--- src/rtl/uart_rx.sv ---
// uart_rx: 8N1 UART receiver. The line is oversampled on i_Clk, and each bit is sampled at mid-bit.
// Optional: define UART_RX_PARITY_EN for 8E1 frames with a parity check (o_fParErr).
module uart_rx #(
  parameter int CLK_FREQ = 50_000_000,
  parameter int BAUD     = 115200,
  parameter int LSTCLK   = CLK_FREQ / BAUD,
  parameter int MIDCLK   = LSTCLK / 2
) (
  input  logic       i_Clk,
  input  logic       i_Rst,
  input  logic       i_Rx,
  output logic [7:0] o_Data,
  output logic       o_fValid,
  output logic       o_fFrmErr,
  output logic       o_fParErr,
  output logic       o_fBusy
);

  localparam int CW = $clog2(LSTCLK + 1);

`ifdef UART_RX_PARITY_EN
  typedef enum logic [2:0] {IDLE, RX_START, RX_DATA, RX_PAR, RX_STOP, RX_WAIT} state_t;
`else
  typedef enum logic [2:0] {IDLE, RX_START, RX_DATA, RX_STOP, RX_WAIT} state_t;
`endif

  state_t          state, stateNext;
  logic            rxMeta, sRx;
  logic [CW-1:0]   clkCnt, clkCntNext;
  logic [2:0]      bitCnt, bitCntNext;
  logic [7:0]      shiftReg, shiftNext;
  logic [7:0]      dataReg, dataNext;
  logic            validReg, validNext;
  logic            frmErrReg, frmErrNext;
  logic            midHit, bitEnd, parMis;

  assign midHit = (clkCnt == CW'(MIDCLK));
  assign bitEnd = (clkCnt == CW'(LSTCLK));

`ifdef UART_RX_PARITY_EN
  logic parReg, parNext;
  logic parErrReg, parErrNext;
  // Even parity: the parity bit must equal the XOR of the data bits.
  assign parMis    = parReg ^ (^shiftReg);
  assign o_fParErr = parErrReg;
`else
  assign parMis    = 1'b0;
  assign o_fParErr = 1'b0;
`endif

  always_ff @(posedge i_Clk or negedge i_Rst) begin
    if (!i_Rst) begin
      rxMeta    <= 1'b1;
      sRx       <= 1'b1;
      state     <= IDLE;
      clkCnt    <= '0;
      bitCnt    <= '0;
      shiftReg  <= '0;
      dataReg   <= 8'h00;
      validReg  <= 1'b0;
      frmErrReg <= 1'b0;
`ifdef UART_RX_PARITY_EN
      parReg    <= 1'b0;
      parErrReg <= 1'b0;
`endif
    end else begin
      rxMeta    <= i_Rx;
      sRx       <= rxMeta;
      state     <= stateNext;
      clkCnt    <= clkCntNext;
      bitCnt    <= bitCntNext;
      shiftReg  <= shiftNext;
      dataReg   <= dataNext;
      validReg  <= validNext;
      frmErrReg <= frmErrNext;
`ifdef UART_RX_PARITY_EN
      parReg    <= parNext;
      parErrReg <= parErrNext;
`endif
    end
  end

  always_comb begin
    stateNext = state;
    case (state)
      IDLE:     if (!sRx) stateNext = RX_START;
      RX_START: if (midHit) stateNext = sRx ? IDLE : RX_DATA;
`ifdef UART_RX_PARITY_EN
      RX_DATA:  if (bitEnd && bitCnt == 3'd7) stateNext = RX_PAR;
      RX_PAR:   if (bitEnd) stateNext = RX_STOP;
`else
      RX_DATA:  if (bitEnd && bitCnt == 3'd7) stateNext = RX_STOP;
`endif
      // A good stop returns to IDLE at mid stop bit so back-to-back frames are caught.
      RX_STOP:  if (bitEnd) stateNext = sRx ? IDLE : RX_WAIT;
      RX_WAIT:  if (sRx) stateNext = IDLE;
      default:  stateNext = IDLE;
    endcase
  end

  always_comb begin
    clkCntNext = clkCnt;
    bitCntNext = bitCnt;
    shiftNext  = shiftReg;
    dataNext   = dataReg;
    validNext  = 1'b0;
    frmErrNext = 1'b0;
`ifdef UART_RX_PARITY_EN
    parNext    = parReg;
    parErrNext = 1'b0;
`endif
    case (state)
      RX_START: clkCntNext = midHit ? '0 : clkCnt + 1'b1;
      RX_DATA: begin
        if (bitEnd) begin
          clkCntNext = '0;
          shiftNext  = {sRx, shiftReg[7:1]};
          bitCntNext = (bitCnt == 3'd7) ? 3'd0 : bitCnt + 3'd1;
        end else begin
          clkCntNext = clkCnt + 1'b1;
        end
      end
`ifdef UART_RX_PARITY_EN
      RX_PAR: begin
        if (bitEnd) begin
          clkCntNext = '0;
          parNext    = sRx;
        end else begin
          clkCntNext = clkCnt + 1'b1;
        end
      end
`endif
      RX_STOP: begin
        if (bitEnd) begin
          clkCntNext = '0;
          validNext  = sRx & ~parMis;
          frmErrNext = ~sRx;
          if (sRx && !parMis) dataNext = shiftReg;
`ifdef UART_RX_PARITY_EN
          parErrNext = parMis;
`endif
        end else begin
          clkCntNext = clkCnt + 1'b1;
        end
      end
      default: clkCntNext = '0;
    endcase
  end

  assign o_Data    = dataReg;
  assign o_fValid  = validReg;
  assign o_fFrmErr = frmErrReg;
  assign o_fBusy   = (state != IDLE);

endmodule

--- config.mk ---
export PLATFORM = asap7
export DESIGN_NAME = uart_rx
export DESIGN_NICKNAME = d
export VERILOG_FILES = /design/src/rtl/uart_rx.sv
export SDC_FILE = /design/constraint.sdc
export NUM_CORES = 1
export LEC_CHECK = 0
export BUFFER_PORTS_ARGS = -buffer_cell BUFx2_ASAP7_75t_R
export CORE_ASPECT_RATIO = 0.9
export CORE_UTILIZATION = 56
export CORNER = WC
export DETAILED_ROUTE_END_ITERATION = 7
export GPL_ROUTABILITY_DRIVEN = 0
export PLACE_DENSITY_LB_ADDON = 0.05
export RECOVER_POWER = 50
export SKIP_LAST_GASP = 1
export SYNTH_ARGS = -nofsm -noshare
export SYNTH_HDL_FRONTEND = slang
export SYNTH_SLANG_ARGS = --single-unit
--- constraint.sdc ---
# times in ps, capacitances in fF
create_clock -name i_Clk -period 533 [get_ports i_Clk]
set_input_delay 106.6 -clock i_Clk [delete_from_list [all_inputs] [get_ports i_Clk]]
set_output_delay 106.6 -clock i_Clk [all_outputs]
set_load 3 [all_outputs]
Word-level counts from Yosys, hierarchy flattened
Index checks and enable logic that the tools add are counted.
{ "totals": {"reg_bits": 35, "input_bits": 3} }
{ "classes": {"add_sub_neg": 2, "n_eq_ne": 12, "mux": 16, "bitwise": 1, "reduce_logical": 7} }
{ "op_table": {"columns": ["operator", "count"], "rows": [
  ["3-bit 2-to-1 mux", 7],
  ["9-bit 2-to-1 mux", 2],
  ["9-bit case mux with 2 select lines", 1],
  ["3-bit case mux with 5 select lines", 1],
  ["2-bit != test, second input constant", 5],
  ["9-bit by 1-bit adder with 9-bit output, second input constant", 1],
  ["9-bit by 8-bit equality test with 1-bit output, second input constant", 1],
  ["9-bit equality test, second input constant", 1],
  ["3-bit by 2-bit equality test with 1-bit output, second input constant", 2],
  ["3-bit equality test, second input constant", 2],
  ["5-bit AND reduction", 1],
  ["1-bit 2-to-1 mux", 4],
  ["3-bit by 1-bit adder with 3-bit output, second input constant", 1],
  ["3-bit by 1-bit equality test with 1-bit output, second input constant", 1],
  ["3-bit zero test", 1],
  ["3-bit AND reduction", 1],
  ["3-bit nonzero test", 1],
  ["2-bit 2-to-1 mux", 1],
  ["2-bit AND reduction", 1],
  ["2-bit OR reduction", 1],
  ["1-bit logical AND", 1],
  ["1-bit inverter", 1]
]} }

Longest topological paths before layout
Gate-level depths: netlist of the first run.
{ "depth": {"word_depth": 4, "ltp_mapped": 6, "mapped_depth_nobuf": 5} }

Worst setup path before layout of the first run
No wires, ideal clock.
{ "synth_path": {"path_type": "flip-flop to flip-flop", "start": "reg clkCnt[0]", "end": "reg dataReg[7], in the netlist o_Data[7]", "arrival_ps": 369.6, "required_time_ps": 495.1, "setup_slack_ps": 125.5, "path_stages_with_launch": 6, "synth_period_minus_slack_ps": 407.5, "path_cell_list": "DFFASRHQNx1 -> INVx1 -> OR5x1 -> OR5x1 -> AND2x2 -> AOI21x1"} }
{ "synth_between": {"elab_chain_cells": 2} }
{ "synth_rtl": {"columns": ["item", "line_no", "rtl"], "rows": [
  ["from (decl)", "29", "logic [CW-1:0] clkCnt, clkCntNext;"],
  ["from (signal assigned)", "70", "clkCnt <= clkCntNext;"],
  ["9-bit equality test", "38", "assign bitEnd = (clkCnt == CW'(LSTCLK));"],
  ["3-bit AND reduction (no line)", null, null],
  ["to (signal assigned)", "73", "dataReg <= dataNext;"],
  ["to (decl)", "32", "logic [7:0] dataReg, dataNext;"]
]} }
No other way between the ends.
A chain may end at the register's enable or synchronous reset.

Worst setup path in the final report of the first run
{ "layout_path": {"start": "reg clkCnt[0]", "end": "reg dataReg[4], in the netlist o_Data[4]"} }
Same word-level chain as after synthesis.

==> run metrics, run 1 <==
data required time of the worst path 578 ps; area share of the largest cell type after synthesis 54.9%; Mapped Area 24.2 um^2; Min Hold Slack 22.2 ps; clock skew 8.11 ps; leading area contributor after synthesis DFFASRHQNx1; FF/Latch Area 13.3 um^2; Root Buffer BUFx2; Clock Tree Buf Depth 2; status complete, no violations; Final HPWL DP 276 um; Peak supply drop 0.00112 V; clk sink count 35; final WL 364 um; synth top area cells DFFASRHQNx1 55%, AND2x2 8.0%, AOI21x1 7.2%, AND3x1 4.7%, INVx1 4.2%; Clk network pwr share 50.1%; Netlist cell types 26; core area 40.7 um^2; CTS tree built; fin. max-slew vios 0; asr flop ratio synth 100%; DRT Pass-1 Iters 4; post_cts resized 0; combinational share of power 4.5%; worst hold path class input port to flop; CTS Hold Bufs 0; ANT nets after route 0; RSZ-0062 raised after global routing false; die width 8.93 um; Max-Cap Viols 0; H-tree depth 2; Die Area 73.5 um^2; cell depth of the worst hold path 1; routed vias/inst 5.86; DR iter-0 viols 27; worst path arrival time 494 ps; sequential power share 45.4%; leakage power 300 nW; fill count 221; Worst setup SP type flop; Mapped Avg Cell Area 0.153 um^2; Die H 8.23 um; Yosys warnings 1; cells after synthesis 158; Tot GR Track Use 6.91%; switching share of power 29.4%; Crit Path Class flop to flop; wire per inst 1.43 um; final setup margin 84.4 ps; CTS buffer count 5; synthesis-stage register bit count 35; first-pass GRT wire length 640 um; Setup Fix Bufs, Post-CTS 0; Setup crit end kind flop; PortBufs 13; Post-route DRC 0; worst skew pair latency 78 ps; Final Setup Violations 0; diode count 0; Final Critical Period 449 ps; Worst Path Max Fanout 8; row cnt 22; period utilization 84.2%; final setup TNS 0 ps; sequential element share of the synthesized area 54.9%; Starting Density 59.3%; Via Count 1495; vias in the first global route 1421; Tightest Pin Transition 139 ps; layout cell share with drive strength beyond 1 26.5%; Post-Place Setup Slack 93.3 ps; Congestion Overflow GR 0; area delta synth->final 18.1%; Final Hold Vio Count 0; worst r2r path cells 5; FMAX 2230 MHz; PwrDens 2740 nW/um^2; slew margin rel. 56.4%; Clk pin slew, worst setup/hold paths 50 ps; Final nets 213; IO Pins 15; Multi-input gate area 9.58 um^2; Internal Power 0.0000548 W; net switching power 0.0000230 W; largest net degree at the start of global routing 21; top_reg_cell synth DFFASRHQNx1
==> power groups by stage <==
stage	clock (W)	sequential, W	combinational [W]
finish	0.0000392	0.0000354	0.00000349
global route	0.0000413	0.0000354	0.00000382
CTS	0.0000396	0.0000354	0.00000340
detailed placement	0	0.0000367	0.00000339
global placement	0	0.0000367	0.00000335
floorplan	0	0.0000367	0.00000201
==> flip-flops by register name, indices dropped and copies added (netlist names) <==
| name | flops |
|---|---|
| clkCnt | 9 |
| o_Data | 8 |
| shiftReg | 8 |
| bitCnt | 3 |
| state | 3 |
| o_fFrmErr | 1 |
| o_fValid | 1 |
| rxMeta | 1 |
| sRx | 1 |
==> critical path, stage by stage (launching register included) <==
cell and delay (ps):
DFFASRHQNx1 124, INVx1 35, OR5x1 78, OR5x1 111, AND2x2 50, AOI21x1 18
==> logic make-up (layout without fill, tap and decap cells) <==
| family | Yosys count | count (layout) | synth area share [%] |
|---|---|---|---|
| buf+inv | 26 | 45 | 5.13 |
| other cells | 2 | 36 | 0.362 |
| xor+xnor | 6 | 6 | 4.04 |
| simple gates | 64 | 64 | 24.0 |
| compound gates | 25 | 25 | 11.6 |
| flops | 35 | 35 | 54.9 |
==> through the flow <==
step / std cells / area (um^2) / total power, W / util (%)
3_3_place_gp: 247 / 27.7 / 0.0000400 / 68.1
3_5_place_dp: 247 / 27.7 / 0.0000401 / 68.1
2_1_floorplan: 192 / 25.7 / 0.0000387 / -
4_1_cts: 255 / 28.5 / 0.0000785 / 70.1
5_1_grt: 255 / 28.5 / 0.0000805 / 70.1
6_report: 255 / 28.5 / 0.0000781 / 70.1
==> layout make-up <==
type / instances / area share, %
clock buffers: 7 / 2.60
clock inverters: 1 / 0.255
inverters: 23 / 3.52
multi-input cells: 95 / 33.6
flip-flops and latches: 35 / 46.5
well taps: 44 / 4.49
tie cells: 36 / 5.52
repair buffers: 14 / 3.58
==> placed cells by master, fill, tap and decap left out, types with 2 or more instances in the layout <==
cell and n:
NOR2x1 5, XOR2x2 3, INVx1 23, NAND2x1 5
OA21x2 2, OR5x1 2, BUFx2 19, DFFASRHQNx1 35
AOI21x1 15, AND3x1 13, AND2x2 22, XNOR2x2 2
OAI21x1 4, AO21x1 3, OR3x1 10, OR4x1 2
TIEHIx1 35
==> synth_stat cells (3+ instances only) <==
master / number
AND2x2: 22
AND3x1: 13
AO21x1: 3
AOI21x1: 15
DFFASRHQNx1: 35
INVx1: 23
NAND2x1: 5
NOR2x1: 5
OAI21x1: 4
OR3x1: 10
XOR2x2: 3
==> final timing paths <==
check / from / endpoint / slack [ps]
worst min-delay path: i_Rx / rxMeta / 22
worst max-delay path: clkCnt[0] / o_Data[4] / 84
worst max register to register: clkCnt[0] / o_Data[4] / 84
worst min register to register: rxMeta / sRx / 67
max in group asynchronous: i_Rst / clkCnt[8] / 354
min in group asynchronous: i_Rst / o_Data[1] / 36
==> routing by layer <==
layer	up-vias	wire [um]	GRT usage [%]
M7	-	0	0
M6	0	0	0
M5	0	7	2.01
M4	12	31	3.19
M3	75	178	12.7
M2	828	147	16.3
M1	580	-	-
No activity file was read; power rests on OpenSTA's default activity.
==> run 2, diff against run 1 <==
Clock period 533 ps to 460 ps, I/O delays scaled along.
==> run 2 against run 1 <==
Via count rose by 3.3%. Sequential power rose by 16%. Combinational power increased by 18%. Worst hold slack better by 8.7 ps. Clock power grew 7.9%. Largest cell class unchanged. Routed wire length rose by 3.6%. Register-to-register slack got worse by 61 ps. Critical path depth shrank 1. Setup slack worse by 61 ps. Die area did not move. Clock skew grew 0.43 ps. Flip-flop and latch count unchanged.
==> run metrics, run 2 (synthesis gave the netlist of run 1 again) <==
status complete, no violations (unchanged); post-route non-filler standard cell count 260 (was 255); Worst setup SP type flop (unchanged); combinational share of power 4.7% (was 4.5%); worst path arrival time 484 ps (was 494 ps); placed cell areas 28.0 um^2 (was 27.7 um^2); GR Layer Usage M2 16.2% (was 16.3%); Post-route DRC 0 (unchanged); slew margin rel. 35.9% (was 56.4%); Starting Density 59.3% (unchanged); fin. max-slew vios 0 (unchanged); clk sink count 35 (unchanged); final setup margin 23.2 ps (was 84.4 ps); data required time of the worst path 507 ps (was 578 ps); Post-Place Setup Slack 32.6 ps (was 93.3 ps); Clk network pwr share 48.4% (was 50.1%); Congestion Overflow GR 0 (unchanged); grt peak-use layer M2 (unchanged); largest net degree at the start of global routing 31 (was 21); total power 0.0000875 W (was 0.0000781 W); post_cts resized 0 (unchanged); routed vias/inst 5.94 (was 5.86); core area 40.7 um^2 (unchanged); Die Area 73.5 um^2 (unchanged); RSZ-0062 raised after global routing false (unchanged); CTS buffer count 5 (unchanged); Via Count 1544 (was 1495); Root Buffer BUFx2 (unchanged); die width 8.93 um (unchanged); Max-Cap Viols 0 (unchanged); most flop-heavy register clkCnt (unchanged); Final Cell Area 28.8 um^2 (was 28.5 um^2); area delta synth->final 19.3% (was 18.1%); vias in the first global route 1382 (was 1421); net switching power 0.0000282 W (was 0.0000230 W); switching share of power 32.3% (was 29.4%); CTS tree built (unchanged); Final Hold Vio Count 0 (unchanged); Final Setup Violations 0 (unchanged); sequential power share 46.9% (was 45.4%); worst path cell trace OR5x1 -> OR5x1 -> AND2x2 -> AOI21x1 (was INVx1 -> OR5x1 -> OR5x1 -> AND2x2 -> AOI21x1); Worst Path Max Fanout 8 (unchanged); PwrDens 3030 nW/um^2 (was 2740 nW/um^2); Inst Count DP 251 (was 247); row cnt 22 (unchanged); commonest non-fill, non-tap cells in the layout 35 x DFFASRHQNx1, 35 x TIEHIx1, 24 x BUFx2 (was 35 x DFFASRHQNx1, 35 x TIEHIx1, 23 x INVx1); Crit path top cell by count OR5x1 (unchanged); ANT nets after route 0 (unchanged); Clock Tree Buf Depth 2 (unchanged); Peak supply drop 0.00146 V (was 0.00112 V); grt M3 use 13.0% (was 12.7%); Tot GR Track Use 6.87% (was 6.91%); Final HPWL DP 278 um (was 276 um); leakage power 306 nW (was 300 nW); clock skew 8.54 ps (was 8.11 ps); first-pass GRT wire length 637 um (was 640 um); final WL 377 um (was 364 um); period utilization 94.9% (was 84.2%); wire per inst 1.45 um (was 1.43 um); DR iter-0 viols 22 (was 27); Clk pin slew, worst setup/hold paths 53 ps (was 50 ps); Internal Power 0.0000590 W (was 0.0000548 W); Die H 8.23 um (unchanged); IO Pins 15 (unchanged); crit-path max cell delay 132 ps (was 124 ps); H-tree depth 2 (unchanged); layout cell share with drive strength beyond 1 28.2% (was 26.5%); final setup TNS 0 ps (unchanged); Final nets 218 (was 213); diode count 0 (unchanged); DRT Pass-1 Iters 4 (unchanged); worst skew pair latency 79 ps (was 78 ps); Crit Path Class flop to flop (unchanged); Tightest Pin Transition 205 ps (was 139 ps); CP max stage cell DFFASRHQNx1 (unchanged); worst hold path class input port to flop (unchanged); PortBufs 13 (unchanged); Setup crit end kind flop (unchanged); grt M4 use 2.62% (was 3.19%); Final Critical Period 437 ps (was 449 ps); max FFs per register 9 (unchanged); FMAX 2290 MHz (was 2230 MHz)
-- run 2: cell type report --
cell class              count  area (um^2)
multi-input cells          95         9.58
tie cells                  36         1.57
well taps                  44         1.28
repair buffers             19         1.39
inverters                  23         1.01
clock buffers               6        0.569
fillers                   228         11.9
clock inverters             2        0.175
flip-flops and latches     35         13.3
-- run 2: worst paths after layout --
| kind | endpoint | slack (ps) | startpoint | cells past startpoint |
|---|---|---|---|---|
| worst max-delay path | o_Data[6] | 23 | clkCnt[1] | 4 |
| worst min-delay path | rxMeta | 31 | i_Rx | 2 |
| worst max register to register | o_Data[6] | 23 | clkCnt[1] | 4 |
| worst min register to register | sRx | 67 | rxMeta | 1 |
| max in group asynchronous | o_Data[3] | 288 | i_Rst | 2 |
| min in group asynchronous | o_Data[0] | 36 | i_Rst | 1 |
-- run 2: power groups by stage --
stage	logic (W)	registers [W]	clock network, W
finish	0.00000411	0.0000411	0.0000423
global placement	0.00000386	0.0000425	0
detailed placement	0.00000393	0.0000425	0
floorplan	0.00000230	0.0000425	0
CTS	0.00000393	0.0000410	0.0000430
global route	0.00000447	0.0000411	0.0000446
-- run 2: worst max-delay path: cells and delay by family (launching register included) --
family             cells  cell delay (ps)
AOI/OAI and AO/OA      1               19
and+or+nand+nor        3              254
DFF                    1              132
-- run 2: per-stage QoR --
step | hold slack [ps] | utilization, %
after floorplan | 49.2 | -
after global placement | 68.3 | 68.8
after detailed placement | 68.9 | 68.8
after CTS | 3.96 | 70.6
after global routing | 25.2 | 70.8
final | 30.9 | 70.8
-- run 2: layer usage --
metal  part of all wire [%]  wire length (um)  vias up
M6                        0                 0        0
M3                       50               190       68
M2                       40               150      875
M5                      2.1                 8        0
M4                      7.2                27       12
M7                        0                 0        -
M1                        -                 -      589
-- run 2: timing repair --
item | in CTS | in global routing
endpoints found under the hold margin | 0 | 1
hold buffers | 0 | 1
setup buffers | 0 | 0
==> run 3, diff against run 2 <==
Clock period 460 ps to 470 ps, I/O delays scaled along.
==> run 3 against run 2 <==
Flip-flop and latch count stayed put. First-iteration DRC count is 68% higher. Sequential share of layout area is 0.12 points higher. Maximum frequency hardly changed. Register-to-register slack better by 10 ps. Critical endpoint unchanged. Largest cell class unchanged. Highest routed layer unchanged.
==> run metrics, run 3 (synthesis gave the netlist of run 1 again) <==
final WL 378 um (was 377 um); Tightest Pin Transition 176 ps (was 205 ps); CTS buffer count 5 (unchanged); Tot GR Track Use 7.11% (was 6.87%); largest net degree at the start of global routing 27 (was 31); Clk pin slew, worst setup/hold paths 50 ps (was 53 ps); data required time of the worst path 514 ps (was 507 ps); Max-Cap Viols 0 (unchanged); Final Cell Area 28.8 um^2 (about the same); status complete, no violations (unchanged); fin. max-slew vios 0 (unchanged); CP max stage cell DFFASRHQNx1 (unchanged); Final nets 216 (was 218); Clock Tree Buf Depth 2 (unchanged); area delta synth->final 19.0% (was 19.3%); max FFs per register 9 (unchanged); Final Setup Violations 0 (unchanged); core area 40.7 um^2 (unchanged); FMAX 2290 MHz (about the same); worst path arrival time 481 ps (was 484 ps); row cnt 22 (unchanged); worst r2r src clkCnt[1] (unchanged); cell depth of the worst hold path 1 (was 2); Hold Path End rxMeta (unchanged); Root Buffer BUFx2 (unchanged); H-tree depth 2 (unchanged); ANT nets after route 0 (unchanged); die width 8.93 um (unchanged); Post-route DRC 0 (unchanged); crit-path max cell delay 131 ps (was 132 ps); vias in the first global route 1482 (was 1382); clk sink count 35 (unchanged); Congestion Overflow GR 0 (unchanged); first-pass GRT wire length 672 um (was 637 um); layout cell share with drive strength beyond 1 27.6% (was 28.2%); PortBufs 13 (unchanged); leakage power 306 nW (about the same); routed vias/inst 5.86 (was 5.94); DR iter-0 viols 37 (was 22); worst r2r path cells 4 (unchanged); DRT Pass-1 Iters 3 (was 4); Die Area 73.5 um^2 (unchanged); IO Pins 15 (unchanged); reg2reg end o_Data[6] (unchanged); placed cell areas 28.0 um^2 (about the same); RSZ-0062 raised after global routing false (unchanged); Final Hold Vio Count 0 (unchanged); Setup Fix Bufs, Post-CTS 0 (unchanged); Crit Path Class flop to flop (unchanged); flop2flop setup slack 33 ps (was 23 ps); Peak supply drop 0.00153 V (was 0.00146 V); Worst setup SP type flop (unchanged); Final Critical Period 437 ps (about the same); Crit path top cell by count OR5x1 (unchanged); fill count 224 (was 228); worst skew pair latency 77 ps (was 79 ps); clock skew 7.80 ps (was 8.54 ps); final setup TNS 0 ps (unchanged); PwrDens 3060 nW/um^2 (was 3030 nW/um^2); post_cts resized 0 (unchanged); Worst Path Max Fanout 8 (unchanged); CTS tree built (unchanged); Die H 8.23 um (unchanged); Starting Density 59.3% (unchanged); wire per inst 1.47 um (was 1.45 um); worst hold path class input port to flop (unchanged); worst path cell trace OR5x1 -> OR5x1 -> AND2x2 -> AOI21x1 (unchanged); Via Count 1512 (was 1544); CTS Hold Bufs 0 (unchanged); Final HPWL DP 288 um (was 278 um); commonest non-fill, non-tap cells in the layout 35 x DFFASRHQNx1, 35 x TIEHIx1, 23 x INVx1 (was 35 x DFFASRHQNx1, 35 x TIEHIx1, 24 x BUFx2); most flop-heavy register clkCnt (unchanged); min-delay src i_Rx (unchanged); diode count 0 (unchanged); Setup crit end kind flop (unchanged); period utilization 92.9% (was 94.9%); slew margin rel. 45.1% (was 35.9%)
==> run 3: how the worst max path moves through the flow <==
stage | startpoint | slack (ps) | to
after detailed placement | clkCnt[1] | 38 | o_Data[5]
after CTS | clkCnt[1] | 32 | o_Data[6]
after global routing | clkCnt[1] | 21 | o_Data[6]
final | clkCnt[1] | 33 | o_Data[6]
after floorplan | clkCnt[0] | 63 | o_Data[7]
after global placement | clkCnt[1] | 49 | o_Data[2]
==> run 3: cell type report <==
| class | instances | area (um^2) | area share, % |
|---|---|---|---|
| Sequential cell | 35 | 13.3 | 46.1 |
| Clock buffer | 7 | 0.744 | 2.58 |
| Clock inverter | 1 | 0.0729 | 0.253 |
| Tie cell | 36 | 1.57 | 5.47 |
| Inverter | 23 | 1.01 | 3.50 |
| Timing Repair Buffer | 17 | 1.24 | 4.31 |
| Multi-Input combinational cell | 95 | 9.58 | 33.3 |
| Tap cell | 44 | 1.28 | 4.46 |
==> run 3: worst max-delay path, delay by kind of cell, from the launching register on <==
family | cells | cell delay (ps)
AND/OR/NAND/NOR | 3 | 254
AO/OA/AOI/OAI | 1 | 19
flip-flops | 1 | 131
==> run 3: layer usage <==
metal	share of wire [%]	wire length [um]	GRT usage [%]	vias up
M1	-	-	-	586
M2	37	141	16.8	834
M3	52	195	13.8	79
M4	8.2	31	2.11	13
M5	2.4	9	2.36	0
M6	0	0	0	0
M7	0	0	0	-
==> run 3: power breakdown <==
group | internal, W | leakage [nW] | switching (W)
Clock | 0.0000218 | 13.3 | 0.0000222
Sequential | 0.0000400 | 68.2 | 0.000000177
Combinational | 0.000000426 | 224 | 0.00000327
Total | 0.0000622 | 306 | 0.0000257
==> run 3: through the flow <==
stage | utilization (%) | total power, W | hold WS [ps] | worst slack [ps] | cells
detailed placement | 68.6 | 0.0000455 | 68.0 | 38.4 | 250
floorplan | - | 0.0000438 | 51.2 | 62.5 | 192
global placement | 68.6 | 0.0000454 | 68.5 | 48.5 | 250
finish | 70.6 | 0.0000881 | 9.50 | 33.4 | 258
global route | 70.6 | 0.0000907 | 3.90 | 20.9 | 258
CTS | 70.7 | 0.0000887 | 8.87 | 31.8 | 258
